### src/rtl/hsid_x_ctrl_mon_pkg.sv
// Shared types and constants for the HSpecID-X control-handshake monitor.
package hsid_pkg;

    localparam int HSID_WORD_WIDTH        = 32;
    localparam int HSID_HSP_LIBRARY_WIDTH = 8;
    localparam int HSID_X_MON_NUM_VIOL    = 6;

    typedef enum logic [2:0] {
        MON_START_LONG   = 3'd0,
        MON_CLEAR_LONG   = 3'd1,
        MON_START_BUSY   = 3'd2,
        MON_MULTI_INT    = 3'd3,
        MON_RES_MISMATCH = 3'd4,
        MON_TIMEOUT      = 3'd5
    } hsid_x_mon_code_e;

    typedef enum logic [1:0] {
        ST_IDLE    = 2'd0,
        ST_RUN     = 2'd1,
        ST_RES_CHK = 2'd2
    } hsid_x_mon_state_e;

endpackage

### src/rtl/hsid_x_ctrl_mon_ch.sv
// One monitored channel: handshake FSM, detectors, sticky flags, violation counter.
// HSID_X_MON_WATCHDOG_EN adds the busy counter and TIMEOUT detection.
module hsid_x_ctrl_mon_ch
    import hsid_pkg::*;
#(
    parameter int RES_WIDTH = 2*HSID_WORD_WIDTH + 2*HSID_HSP_LIBRARY_WIDTH,
    parameter int CNT_WIDTH = 8,
    parameter int TMO_WIDTH = 16
) (
    input  logic                           clk,
    input  logic                           rst_n,
    input  logic                           mon_en,
    input  logic                           mon_clear,
    input  logic [TMO_WIDTH-1:0]           tmo_limit,
    input  logic                           start,
    input  logic                           clear,
    input  logic                           done,
    input  logic                           error,
    input  logic                           cancelled,
    input  logic [RES_WIDTH-1:0]           res_src,
    input  logic [RES_WIDTH-1:0]           res_reg,
    output logic [HSID_X_MON_NUM_VIOL-1:0] viol,
    output logic [HSID_X_MON_NUM_VIOL-1:0] sticky,
    output logic [CNT_WIDTH-1:0]           cnt
);

    hsid_x_mon_state_e             state;
    logic                          start_q, clear_q;
    logic                          hs_int, multi, any_viol;
    logic [HSID_X_MON_NUM_VIOL-1:0] det;

    assign hs_int = done | error | cancelled;
    assign multi  = (done & error) | (done & cancelled) | (error & cancelled);

`ifdef HSID_X_MON_WATCHDOG_EN
    logic [TMO_WIDTH-1:0] busy_cnt;
    logic                 tmo_hit;
`else
    logic unused_tmo;
    assign unused_tmo = ^tmo_limit;
`endif

    always_comb begin
        det = '0;
        det[MON_START_LONG]   = start & start_q;
        det[MON_CLEAR_LONG]   = clear & clear_q;
        det[MON_START_BUSY]   = start & ~start_q & (state == ST_RUN);
        det[MON_MULTI_INT]    = multi;
        det[MON_RES_MISMATCH] = (state == ST_RES_CHK) && (res_reg != res_src);
`ifdef HSID_X_MON_WATCHDOG_EN
        det[MON_TIMEOUT]      = (state == ST_RUN) && (tmo_limit != '0) &&
                                (busy_cnt == tmo_limit) && !tmo_hit;
`endif
        // History and FSM keep tracking while masked, so re-enable is clean.
        viol = mon_en ? det : '0;
    end

    assign any_viol = |viol;

    always_ff @(posedge clk or negedge rst_n) begin
        if (!rst_n) begin
            state   <= ST_IDLE;
            start_q <= 1'b0;
            clear_q <= 1'b0;
        end else begin
            start_q <= start;
            clear_q <= clear;
            case (state)
                ST_IDLE:    if (start) state <= ST_RUN;
                ST_RUN: begin
                    if (hs_int)     state <= ST_RES_CHK;
                    else if (clear) state <= ST_IDLE;
                end
                ST_RES_CHK: state <= start ? ST_RUN : ST_IDLE;
                default:    state <= ST_IDLE;
            endcase
        end
    end

`ifdef HSID_X_MON_WATCHDOG_EN
    // Counter is zero in the first RUN cycle; tmo_hit limits TIMEOUT to one per episode.
    always_ff @(posedge clk or negedge rst_n) begin
        if (!rst_n) begin
            busy_cnt <= '0;
            tmo_hit  <= 1'b0;
        end else if (state != ST_RUN) begin
            busy_cnt <= '0;
            tmo_hit  <= 1'b0;
        end else begin
            if (busy_cnt != '1) busy_cnt <= busy_cnt + 1'b1;
            if (det[MON_TIMEOUT]) tmo_hit <= 1'b1;
        end
    end
`endif

    always_ff @(posedge clk or negedge rst_n) begin
        if (!rst_n) begin
            sticky <= '0;
            cnt    <= '0;
        end else if (mon_clear) begin
            sticky <= viol;
            cnt    <= CNT_WIDTH'(any_viol);
        end else begin
            sticky <= sticky | viol;
            if (any_viol && cnt != '1) cnt <= cnt + 1'b1;
        end
    end

endmodule

### src/rtl/hsid_x_ctrl_mon.sv
// Multi-channel HSpecID-X handshake monitor: per-channel checkers, first-error capture, irq.
// HSID_X_MON_WATCHDOG_EN enables the per-channel busy watchdog (code 5).
module hsid_x_ctrl_mon
    import hsid_pkg::*;
#(
    parameter int NUM_CH    = 4,
    parameter int RES_WIDTH = 2*HSID_WORD_WIDTH + 2*HSID_HSP_LIBRARY_WIDTH,
    parameter int CNT_WIDTH = 8,
    parameter int TMO_WIDTH = 16,
    localparam int NV       = HSID_X_MON_NUM_VIOL,
    localparam int CH_W     = (NUM_CH > 1) ? $clog2(NUM_CH) : 1
) (
    input  logic                          clk,
    input  logic                          rst_n,
    input  logic                          mon_en,
    input  logic                          mon_clear,
    input  logic [TMO_WIDTH-1:0]          tmo_limit,
    input  logic [NUM_CH-1:0]             start,
    input  logic [NUM_CH-1:0]             clear,
    input  logic [NUM_CH-1:0]             idle,
    input  logic [NUM_CH-1:0]             done,
    input  logic [NUM_CH-1:0]             error,
    input  logic [NUM_CH-1:0]             cancelled,
    input  logic [NUM_CH*RES_WIDTH-1:0]   res_src,
    input  logic [NUM_CH*RES_WIDTH-1:0]   res_reg,
    output logic [NUM_CH*NV-1:0]          viol_sticky,
    output logic [NUM_CH*CNT_WIDTH-1:0]   viol_cnt,
    output logic                          first_valid,
    output logic [CH_W-1:0]               first_ch,
    output logic [2:0]                    first_code,
    output logic                          irq
);

    logic [NUM_CH-1:0][NV-1:0] viol;
    logic                      hit;
    logic [CH_W-1:0]           fch;
    hsid_x_mon_code_e          fcode;

    logic unused_idle;
    assign unused_idle = ^idle;

    for (genvar g = 0; g < NUM_CH; g++) begin : g_ch
        hsid_x_ctrl_mon_ch #(
            .RES_WIDTH (RES_WIDTH),
            .CNT_WIDTH (CNT_WIDTH),
            .TMO_WIDTH (TMO_WIDTH)
        ) u_ch (
            .clk       (clk),
            .rst_n     (rst_n),
            .mon_en    (mon_en),
            .mon_clear (mon_clear),
            .tmo_limit (tmo_limit),
            .start     (start[g]),
            .clear     (clear[g]),
            .done      (done[g]),
            .error     (error[g]),
            .cancelled (cancelled[g]),
            .res_src   (res_src[g*RES_WIDTH +: RES_WIDTH]),
            .res_reg   (res_reg[g*RES_WIDTH +: RES_WIDTH]),
            .viol      (viol[g]),
            .sticky    (viol_sticky[g*NV +: NV]),
            .cnt       (viol_cnt[g*CNT_WIDTH +: CNT_WIDTH])
        );
    end

    // Scan high to low so the lowest channel, then lowest code, is left standing.
    always_comb begin
        hit   = 1'b0;
        fch   = '0;
        fcode = MON_START_LONG;
        for (int c = NUM_CH-1; c >= 0; c--) begin
            for (int k = NV-1; k >= 0; k--) begin
                if (viol[c][k]) begin
                    hit   = 1'b1;
                    fch   = c[CH_W-1:0];
                    fcode = hsid_x_mon_code_e'(k[2:0]);
                end
            end
        end
    end

    always_ff @(posedge clk or negedge rst_n) begin
        if (!rst_n) begin
            first_valid <= 1'b0;
            first_ch    <= '0;
            first_code  <= '0;
            irq         <= 1'b0;
        end else begin
            irq <= (irq & ~mon_clear) | hit;
            if (mon_clear) begin
                first_valid <= 1'b0;
                first_ch    <= '0;
                first_code  <= '0;
            end
            if ((mon_clear || !first_valid) && hit) begin
                first_valid <= 1'b1;
                first_ch    <= fch;
                first_code  <= fcode;
            end
        end
    end

endmodule

### config.mk
export PLATFORM = asap7
export DESIGN_NAME = hsid_x_ctrl_mon
export DESIGN_NICKNAME = d
export VERILOG_FILES = /design/src/rtl/hsid_x_ctrl_mon_pkg.sv /design/src/rtl/hsid_x_ctrl_mon_ch.sv /design/src/rtl/hsid_x_ctrl_mon.sv
export SDC_FILE = /design/constraint.sdc
export NUM_CORES = 1
export LEC_CHECK = 0
export CORE_AREA = 1 1 24.9 25.1
export CORNER = TC
export DETAILED_ROUTE_END_ITERATION = 8
export DIE_AREA = 0 0 25.9 26.1
export DONT_BUFFER_PORTS = 1
export PLACE_DENSITY = 0.33
export SETUP_SLACK_MARGIN = 2.0
export SLEW_MARGIN = 20
export SYNTH_ARGS = -nofsm -noshare
export SYNTH_HDL_FRONTEND = slang
export SYNTH_SLANG_ARGS = --single-unit
### constraint.sdc
# times in ps, capacitances in fF
create_clock -name clk -period 451 [get_ports clk]
set_clock_uncertainty 15 [all_clocks]
set_input_delay 90.2 -clock clk [delete_from_list [all_inputs] [get_ports clk]]
set_output_delay 90.2 -clock clk [all_outputs]
set_load 10 [all_outputs]
==> results of run 1 <==
Yosys cell counts, drive strengths merged, types with 5 or more instances:
library cell and instances:
NAND2 15, OR2 11, OAI22 15, XNOR2 119, AO21 32, DFFASRHQN 75
AO221 5, AND2 13, AND3 28, INV 119, NOR3 5, OR4 55
AND4 31, XOR2 180, AOI21 5, OAI21 20, AND5 13, OR3 30
OA21 10, OR5 22, NOR2 11, AO22 13, BUF 16
worst max-delay path: stages (launching register included):
cell,delay [ps]
DFFASRHQNx1,65
INVx1,28
AND5x1,47
AO21x1,25
NOR3x1,25
INVx1,30
OAI22x1,28
OR5x1,56
XNOR2x2,32
AND2x2,19
cells by family (layout without fill, tap and decap cells):
| group | Yosys count | in the layout | synth area share, % |
|---|---|---|---|
| xor gates and xnor gates | 299 | 299 | 39.7 |
| and+or+nand+nor | 235 | 235 | 19.3 |
| buffers and inverters | 135 | 151 | 5.35 |
| AOI/OAI and AO/OA | 116 | 116 | 11.7 |
| DFF | 75 | 75 | 23.5 |
| adders and majority gates | 4 | 4 | 0.434 |
| other | 2 | 79 | 0.0724 |
layer usage:
layer  global-route usage, %  share of wire (%)  vias to the layer above
M4                      6.98                 17                      520
M6                         0                  0                        0
M7                         0                  0                        -
M1                         -                  -                     3079
M3                      12.8                 37                      984
M2                      13.6                 31                     4375
M5                      6.07                 14                        0
sequential cells by signal (all words and copies together) (netlist names):
signal,count
first_valid,1
g_ch.u_ch.sticky,20
g_ch.u_ch.cnt,32
g_ch.u_ch.start_q,4
irq,1
first_ch,2
first_code,3
g_ch.u_ch.state,8
g_ch.u_ch.clear_q,4
stage by stage:
step	hold slack (ps)	setup WS, ps	util (%)	power, mW
6_report	4.75	63.0	23.3	0.590
5_1_grt	0.00300	46.2	23.3	0.616
4_1_cts	1.80	59.5	23.3	0.599
3_5_place_dp	42.4	4.76	22.8	0.427
3_3_place_gp	42.5	6.36	22.8	0.426
2_1_floorplan	40.1	15.9	-	0.405
final timing paths:
path / cells after the start / to / slack, ps
worst max register to register: 9 / g_ch[2].u_ch.cnt[4]$_DFFE_PN0P_ / 63
min in group asynchronous: 1 / g_ch[0].u_ch.state[0]$_DFFE_PN0P_ / 18
max in group asynchronous: 1 / g_ch[1].u_ch.clear_q$_DFF_PN0_ / 357
worst min-delay path: 0 / g_ch[3].u_ch.start_q$_DFF_PN0_ / 5
worst max-delay path: 9 / g_ch[2].u_ch.cnt[4]$_DFFE_PN0P_ / 63
worst min register to register: 1 / g_ch[1].u_ch.sticky[1]$_DFF_PN0_ / 42
report_power, final:
| group | total, mW | switching (mW) | internal (mW) |
|---|---|---|---|
| Sequential | 0.164 | 0.0130 | 0.151 |
| Combinational | 0.262 | 0.122 | 0.140 |
| Clock | 0.164 | 0.0724 | 0.0918 |
| Total | 0.590 | 0.207 | 0.383 |
area by class of cell:
| cell class | count | area share, % |
|---|---|---|
| Multi-Input combinational cell | 654 | 65.1 |
| Sequential cell | 75 | 21.5 |
| Inverter | 119 | 3.94 |
| Tap cell | 176 | 3.89 |
| Tie cell | 79 | 2.62 |
| Clock buffer | 14 | 1.65 |
| Timing Repair Buffer | 17 | 1.22 |
| Clock inverter | 1 | 0.0663 |
==> flow_summary_export.csv, run 1 <==
group,metric,value,unit
clocking,hold_buffers,2,
min_path,min_path_type,"primary input to register",
sta,worst_pin_slew,125,ps
sta,tns,0,ps
placed_design,gp_congestion,0.627,
clocking,htreeDepth,3,
sta,slew_violations,0,
worst_setup_path,start_kind,"register",
clocking,cts-root-buf,"BUFx8",
sta,period_share,86.0,%
route,dr.pass1.iters,4,
sta,slew_headroom,60.9,%
route,drc,0,
yosys,yosys.area.top_type,"XOR2x2",
clocking,cts_made_buffers,9,
yosys,synth_seq_cells,75,
run,drv_cap,0,
clocking,cts_buffer_depth,2,
route,ant_nets,0,
yosys,postSynthCellCount,866,
yosys,synth.area.top_cells,"XOR2x2 (24%), DFFASRHQNx1 (24%), XNOR2x2 (16%)",
worst_setup_path,critical_path_arrival,410,ps
route,wl_m2,1450,microns
global_routing,grt-ovfl-total,0,
final_layout,fin_cells,1135,
die,fp.dieH,26.1,microns
sta,rsz0062_at_grt,"no",
die,num_rows,88,
final_layout,register_area,28.4,sq um
die,core,567,sq um
die,die-area,676,sq um
final_layout,area_growth,9.19,%
yosys,ys.flop_type,"DFFASRHQNx1",
final_layout,drive_gt1_share,39.7,%
clocking,cts_setup_buffers,0,
route,dr_wl_m4,784,microns
final_layout,fin_nets,1639,
yosys,synth_top_area_share,23.8,%
yosys,synth_cell_types,40,
final_layout,antenna_cells,0,
placed_design,dp_cells,1117,
power_and_ir_drop,power_leakage,86.9,nW
route,viasPerCell,7.89,
power_and_ir_drop,ir_drop,1140,uV
power_and_ir_drop,power_density,4470,nW/um^2
status,outcome,"finished clean",
yosys,yosysSeqAreaShare,23.5,%
worst_setup_path,critPathLaunch,"g_ch[2].u_ch.state[0]$_DFFE_PN0P_",
global_routing,grt_usage,7.84,%
route,wl_m3,1730,microns
die,start_util,21.3,%
final_layout,n_fill_cell,2461,
worst_setup_path,end_kind,"register",
global_routing,grt_max_degree,70,
final_layout,final_common_cell,"XOR2x2",
global_routing,grt_pass1_wl,6200,microns
yosys,ys_warn_count,1,
worst_setup_path,r2r_start,"g_ch[2].u_ch.state[0]$_DFFE_PN0P_",
clocking,cts_tree,"done",
final_layout,final_cell_mix,"XOR2x2 (179), INVx1 (119), XNOR2x2 (119), DFFASRHQNx1 (75), TIEHIx1 (75)",
route,drt_iter0_drc,97,
placed_design,place_area,129,sq um
placed_design,io_buffers,0,
die,die_w,25.9,microns
route,finalWirelength,4620,microns
final_layout,fin_area,132,sq um
clocking,cts_sinks,75,
placed_design,dp_hpwl,4180,microns
yosys,async_flop_share,100,%
min_path,min_from,"start[3]",
sta,hold_violations,0,
clocking,clock_latency,56,ps
worst_setup_path,critical_path_class,"register to register",
clocking,clk_pin_slew,16,ps
route,num_vias,8958,
sta,fin_crit,388,ps
die,ios,747,
worst_setup_path,required,473,ps
sta,max_freq,2.58,GHz
yosys,syn_area_per_cell,0.140,sq um
global_routing,grt_pass1_vias,9357,
yosys,syn_area,121,sq um
worst_setup_path,cp_max_fo,5,
sta,finalSetupViolCount,0,
route,drt-wirelength-per-cell,4.07,microns
final_layout,multiInputGateArea,85.9,sq um
(Power assumes the default switching activity.)
==> run 2, diff against run 1 <==
- ABC_AREA: unset -> 1
- CAP_MARGIN: unset -> 20
- CORE_AREA: 1 1 24.9 25.1 -> 1 1 24.4 24.6
- DIE_AREA: 0 0 25.9 26.1 -> 0 0 25.4 25.6
- PLACE_DENSITY: 0.33 -> 0.35
==> run 2 against run 1 <==
  * Synthesized area rose by 7.5%
  * Die area fell by 3.8%
  * Power rose by 5.9%
  * Sequential share of layout area fell by 1.5 points
  * Critical path type unchanged
  * Utilization rose by 2.6 points
  * Non-clock buffer count rose by 5
  * Design area rose by 7.5%
  * Sequential cell count did not move
  * First-iteration DRC count rose by 16%
  * Final cell count rose by 8.6%
  * Wire length fell by 12%
==> flow_summary_export.csv, run 2 <==
group,metric,value,unit
yosys,syn_area,130,sq um
min_path,min_path_type,"primary input to register",
clocking,cts_buffer_depth,2,
die,die-area,650,sq um
worst_setup_path,cp_max_fo,8,
yosys,async_flop_share,100,%
power_and_ir_drop,power_density,4410,nW/um^2
route,drt_iter0_drc,113,
worst_setup_path,critPathBufInv,1,
sta,period_share,82.7,%
die,start_util,23.7,%
route,dr.pass1.iters,4,
final_layout,largest_reg_flops,32,
route,drc,0,
placed_design,io_buffers,0,
final_layout,final_common_cell,"XNOR2x2",
global_routing,grt_pass1_wl,5600,microns
yosys,synthTopCellsByCount,"XNOR2x2 (170), INVx1 (113), NOR2x1 (95), DFFASRHQNx1 (75), XOR2x2 (71)",
global_routing,grt_usage,7.26,%
yosys,yosys.area.top_type,"DFFASRHQNx1",
global_routing,gr-max-usage-layer,"M2",
route,viasPerCell,6.97,
sta,fin_crit,373,ps
global_routing,grt-ovfl-total,0,
final_layout,area_growth,9.25,%
clocking,cts_made_buffers,9,
placed_design,dp_hpwl,3750,microns
clocking,cts_sinks,75,
yosys,synth_cell_types,38,
route,num_vias,8599,
worst_setup_path,cp_slowest_cell,"DFFASRHQNx1",
worst_setup_path,cp_top_family,"simple AND/OR/NAND/NOR gates",
power_and_ir_drop,p_int,395,uW
worst_setup_path,critical_path_class,"register to register",
power_and_ir_drop,design_power_total,625,uW
final_layout,n_fill_cell,2442,
yosys,syn_area_per_cell,0.136,sq um
clocking,cts_tree,"done",
sta,tns,0,ps
global_routing,globalRoutem4Util,7.38,%
clocking,cts-root-buf,"BUFx8",
global_routing,use_m3,11.2,%
power_and_ir_drop,p_comb_share,46.8,%
sta,slew_violations,0,
route,ant_nets,0,
sta,worst_pin_slew,194,ps
final_layout,reg_top3,"g_ch.u_ch.cnt (32), g_ch.u_ch.sticky (20), g_ch.u_ch.state (8)",
yosys,synth_seq_cells,75,
global_routing,grt_pass1_vias,9268,
sta,max_freq,2.68,GHz
worst_setup_path,crit_chain,"NOR2x1 > AND4x1 > NOR2x1 > AND2x2 > INVx1 > AOI21x1 > AO21x1 > NOR2x1 > NOR2x1 > NOR2x1",
yosys,ys_warn_count,1,
clocking,clock_latency,56,ps
route,drt-wirelength-per-cell,3.31,microns
run,drv_cap,0,
global_routing,use_m2,12.5,%
power_and_ir_drop,clkPwrFrac,27.5,%
final_layout,antenna_cells,0,
final_layout,fin_nets,1738,
worst_setup_path,end_kind,"register",
die,die_w,25.4,microns
global_routing,grt_max_degree,75,
status,outcome,"finished clean",
die,core,548,sq um
power_and_ir_drop,ir_drop,1400,uV
clocking,clk_pin_slew,17,ps
yosys,synth.area.top_cells,"DFFASRHQNx1 (22%), XNOR2x2 (21%), XOR2x2 (8.8%)",
sta,hold_violations,0,
sta,finalSetupViolCount,0,
worst_setup_path,slowest_delay,68,ps
placed_design,gp_congestion,0.614,
clocking,htreeDepth,3,
power_and_ir_drop,seqPwrFrac,25.7,%
worst_setup_path,required,472,ps
die,ios,747,
die,fp.dieH,25.6,microns
worst_setup_path,critical_path_arrival,394,ps
final_layout,final_cell_mix,"XNOR2x2 (170), INVx1 (112), NOR2x1 (95), DFFASRHQNx1 (75), TIEHIx1 (75)",
final_layout,drive_gt1_share,34.7,%
yosys,yosysSeqAreaShare,21.9,%
power_and_ir_drop,p_sw,230,uW
power_and_ir_drop,power_leakage,94.2,nW
yosys,synth_top_area_share,21.9,%
worst_setup_path,start_kind,"register",
sta,slew_headroom,39.4,%
yosys,yosysMostFrequentCell,"XNOR2x2",
die,num_rows,87,
worst_setup_path,path_common_cell,"NOR2x1",
final_layout,top_register,"g_ch.u_ch.cnt",
power_and_ir_drop,swShare,36.9,%
sta,hold_ws,4.82,ps
route,finalWirelength,4090,microns
sta,rsz0062_at_grt,"no",
yosys,ys.flop_type,"DFFASRHQNx1",
yosys,postSynthCellCount,956,
[run 2: changes by cell type after synthesis, sizes merged, moves of 16 or more]
cell and delta:
XOR2 -59, NOR2 +87, OR4 -46, AND2 +29, OR5 -22, AOI21 +18, OR3 -21, NAND2 +38
OA21 +16, XNOR2 +69
[run 2: through the flow]
stage	instances	area [sq um]	util (%)	worst slack [ps]
detailed placement	1215	139	25.4	17.3
global route	1233	142	25.9	54.6
finish	1233	142	25.9	77.8
CTS	1233	142	25.9	72.6
global placement	1215	139	25.4	21.5
floorplan	1033	133	-	54.5
[run 2: path summary, 6_finish.rpt]
path                       slack, ps                         startpoint                               end  cells past startpoint
hold reg to reg                   42    g_ch[2].u_ch.cnt[7]$_DFFE_PN0P_   g_ch[2].u_ch.cnt[7]$_DFFE_PN0P_                      1
min in group asynchronous         10                              rst_n    g_ch[0].u_ch.clear_q$_DFF_PN0_                      1
max in group asynchronous        347                              rst_n  g_ch[2].u_ch.sticky[0]$_DFF_PN0_                      1
setup reg to reg                  78  g_ch[0].u_ch.state[0]$_DFFE_PN0P_   g_ch[0].u_ch.cnt[1]$_DFFE_PN0P_                     10
setup / recovery                  78  g_ch[0].u_ch.state[0]$_DFFE_PN0P_   g_ch[0].u_ch.cnt[1]$_DFFE_PN0P_                     10
hold / removal                     5                           clear[1]    g_ch[1].u_ch.clear_q$_DFF_PN0_                      0
[run 2: layout make-up]
type                            count  area (sq um)  area share [%]
Multi-Input combinational cell    749          95.2            67.1
Sequential cell                    75          28.4            20.0
Inverter                          118          5.31            3.74
Tap cell                          174          5.07            3.58
Tie cell                           79          3.46            2.44
Clock buffer                       13          2.20            1.55
Timing Repair Buffer               22          2.00            1.41
Clock inverter                      3         0.233           0.164
[run 2: worst reg2reg max path: stages, from the launching register on]
cell         delay [ps]
DFFASRHQNx1          68
NOR2x1               22
AND4x1               41
NOR2x1               17
AND2x2               28
INVx1                16
AOI21x1              22
AO21x1               54
NOR2x1               38
NOR2x1               19
NOR2x1               15
[run 2: kinds of logic (layout without fill, tap and decap cells)]
group	count (synthesis)	in the layout	share of synthesized area, %
simple gates	319	319	24.3
xor+xnor	309	309	38.9
buf+inv	130	156	4.75
compound gates	121	121	10.1
flops	75	75	21.9
other cells	2	79	0.0674
[run 2: routing by layer]
layer  vias up  wire length [microns]  part of all wire [%]
M1        3084                      -                     -
M3         958                   1450                    36
M5           2                    615                    15
M7           -                      0                     0
M6           0                      0                     0
M2        4063                   1220                    30
M4         492                    796                    19
[run 2: power by group through the flow]
stage          Combinational (mW)  Sequential [mW]  Clock (mW)
4_1_cts                     0.297            0.161       0.179
6_report                    0.292            0.160       0.172
2_1_floorplan               0.266            0.163           0
3_5_place_dp                0.291            0.164           0
3_3_place_gp                0.291            0.164           0
5_1_grt                     0.307            0.161       0.185
[run 2: timing repair]
| action | CTS | global route |
|---|---|---|
| hold buffers | 2 | 0 |
| endpoints found under the hold margin | 74 | 0 |
| setup buffers | 0 | 0 |
==> run 3, diff against run 2 <==
- ABC_AREA: 1 -> 0
- CORE_AREA: 1 1 24.4 24.6 -> 1 1 24.9 25.1
- DIE_AREA: 0 0 25.4 25.6 -> 0 0 25.9 26.1
- PLACE_DENSITY: 0.35 -> 0.33
- clock period: 451 -> 360 ps (I/O delays scaled with it)
==> run 3 against run 2 <==
  * First-iteration DRC count decreased by 27%
  * Critical path depth decreased by 1
  * Worst setup slack worse by 77 ps
  * Register-to-register slack got worse by 67 ps
  * Power rose by 23%
  * Combinational power grew 22%
  * Clock-buffer cell count is the same
  * Largest cell class unchanged
  * Critical path type is now primary input to register
  * Non-clock buffer count rose by 65
  * Die area is 4.0% higher
  * Clock power rose by 23%
  * Final cell count is 2.2% lower
  * Critical endpoint is now g_ch[1].u_ch.cnt[3]$_DFFE_PN0P_
  * Largest power group unchanged
==> flow_summary_export.csv, run 3 (same netlist as run 1, synthesis figures left out) <==
group,metric,value,unit
route,finalWirelength,4540,microns
min_path,min_path_type,"primary input to register",
run,drv_cap,0,
power_and_ir_drop,power_leakage,97.1,nW
route,drc,0,
worst_setup_path,critical_path_arrival,380,ps
global_routing,grt_pass1_vias,9670,
die,start_util,21.3,%
worst_setup_path,slowest_delay,48,ps
power_and_ir_drop,power_density,5560,nW/um^2
worst_setup_path,critical_path_class,"primary input to register",
die,die-area,676,sq um
global_routing,grt_max_degree,76,
sta,rsz0062_at_grt,"yes",
route,ant_nets,0,
final_layout,fin_nets,1709,
clocking,cts_made_buffers,9,
sta,fin_ws,0.873,ps
worst_setup_path,start_kind,"primary input",
route,dr.pass1.iters,4,
final_layout,antenna_cells,0,
global_routing,grt-ovfl-total,0,
final_layout,reg_top3,"g_ch.u_ch.cnt (32), g_ch.u_ch.sticky (20), g_ch.u_ch.state (8)",
die,core,567,sq um
worst_setup_path,crit_chain,"XOR2x2 > OR4x1 > OR4x1 > OR5x1 > OR3x1 > OA21x2 > AND4x2 > XNOR2x2 > AND2x2",
final_layout,multiInputGateArea,86.5,sq um
final_layout,top_register,"g_ch.u_ch.cnt",
global_routing,grt_pass1_wl,6100,microns
die,die_w,25.9,microns
route,drt-wirelength-per-cell,3.77,microns
die,ios,747,
placed_design,pre_cts_slack,-58.8,ps
final_layout,final_common_cell,"XOR2x2",
sta,period_share,99.8,%
worst_setup_path,cp_max_fo,7,
placed_design,dp_hpwl,4060,microns
sta,slew_headroom,52.0,%
final_layout,area_growth,14.7,%
final_layout,drive_gt1_share,44.7,%
sta,fin_crit,359,ps
power_and_ir_drop,ir_drop,2830,uV
sta,slew_violations,0,
die,num_rows,88,
clocking,cts_sinks,75,
route,viasPerCell,7.54,
placed_design,gp_congestion,0.610,
final_layout,register_area,28.4,sq um
clocking,htreeDepth,3,
sta,finalSetupViolCount,0,
final_layout,largest_reg_flops,32,
worst_setup_path,path_common_cell,"OR4x1",
status,outcome,"finished clean",
worst_setup_path,required,381,ps
clocking,clk_pin_slew,18,ps
sta,hold_ws,3.52,ps
clocking,cts_buffer_depth,2,
sta,hold_violations,0,
global_routing,grt_usage,7.66,%
clocking,cts-root-buf,"BUFx8",
die,fp.dieH,26.1,microns
placed_design,place_area,135,sq um
placed_design,io_buffers,0,
clocking,clock_latency,55,ps
clocking,cts_tree,"done",
sta,max_freq,2.78,GHz
route,drt_iter0_drc,83,
final_layout,final_cell_mix,"XOR2x2 (179), XNOR2x2 (119), INVx1 (117)",
worst_setup_path,end_kind,"register",
sta,worst_pin_slew,154,ps
route,num_vias,9092,
worst_setup_path,cp_slowest_cell,"OR5x1",
final_layout,n_fill_cell,2537,
final_layout,fin_area,139,sq um
[run 3: cell count changes in the layout (fill, tap and decap cells not counted), moves of 20 or more]
cell	previous run	this run
AND2x2	41	12
BUFx3	20	75
NAND2x1	50	14
NOR2x1	95	11
OR3x1	9	29
OR4x1	9	55
OR5x1	0	22
XNOR2x2	170	119
XOR2x1	50	1
XOR2x2	71	179
[run 3: critical path: cells and delay by family]
kind             cells  cell delay [ps]
AO/OA/AOI/OAI        1               37
XOR/XNOR             2               54
AND/OR/NAND/NOR      6              212
[run 3: cell type report]
type / count / area share (%)
sequential: 75 / 20.5
clock inverter: 3 / 0.189
tap: 176 / 3.70
clock buffer: 13 / 1.49
multi-input combinational: 654 / 62.4
tie: 79 / 2.49
timing repair buffer: 87 / 5.49
inverter: 119 / 3.77
[run 3: final timing paths]
check	from	endpoint	slack, ps	cells after the start
max	res_reg[146]	g_ch[1].u_ch.cnt[3]$_DFFE_PN0P_	0.9	9
min	start[2]	g_ch[2].u_ch.state[0]$_DFFE_PN0P_	4	2
max reg2reg	g_ch[1].u_ch.state[0]$_DFFE_PN0P_	g_ch[1].u_ch.cnt[4]$_DFFE_PN0P_	11	8
min reg2reg	g_ch[1].u_ch.sticky[1]$_DFF_PN0_	g_ch[1].u_ch.sticky[1]$_DFF_PN0_	42	1
max in group asynchronous	rst_n	g_ch[1].u_ch.start_q$_DFF_PN0_	268	1
min in group asynchronous	rst_n	g_ch[3].u_ch.cnt[4]$_DFFE_PN0P_	9	1
[run 3: routing by layer]
layer | wire [microns] | vias up | global-route usage, %
M1 | - | 3219 | -
M2 | 1450 | 4440 | 13.5
M3 | 1680 | 928 | 12.5
M4 | 776 | 503 | 7.11
M5 | 630 | 2 | 5.43
M6 | 0 | 0 | 0
M7 | 0 | - | 0
[run 3: what timing repair did]
item                                   CTS  global route
pin swaps                                7            21
endpoints found under the hold margin   91             0
setup endpoints to repair                2            14
setup buffers                            1             6
hold buffers                            11             0
[run 3: power breakdown]
part | switching [mW] | internal, mW | total (mW)
Combinational | 0.162 | 0.195 | 0.357
Clock | 0.0979 | 0.113 | 0.211
Sequential | 0.0131 | 0.189 | 0.202
[run 3: through the flow]
step | power, mW | TNS, ps | utilization [%] | cells
floorplan | 0.510 | -497 | - | 943
global placement | 0.555 | -1449 | 23.8 | 1173
detailed placement | 0.556 | -1469 | 23.8 | 1173
CTS | 0.780 | 0 | 24.4 | 1201
global route | 0.803 | -9.46 | 24.4 | 1206
finish | 0.770 | 0 | 24.4 | 1206
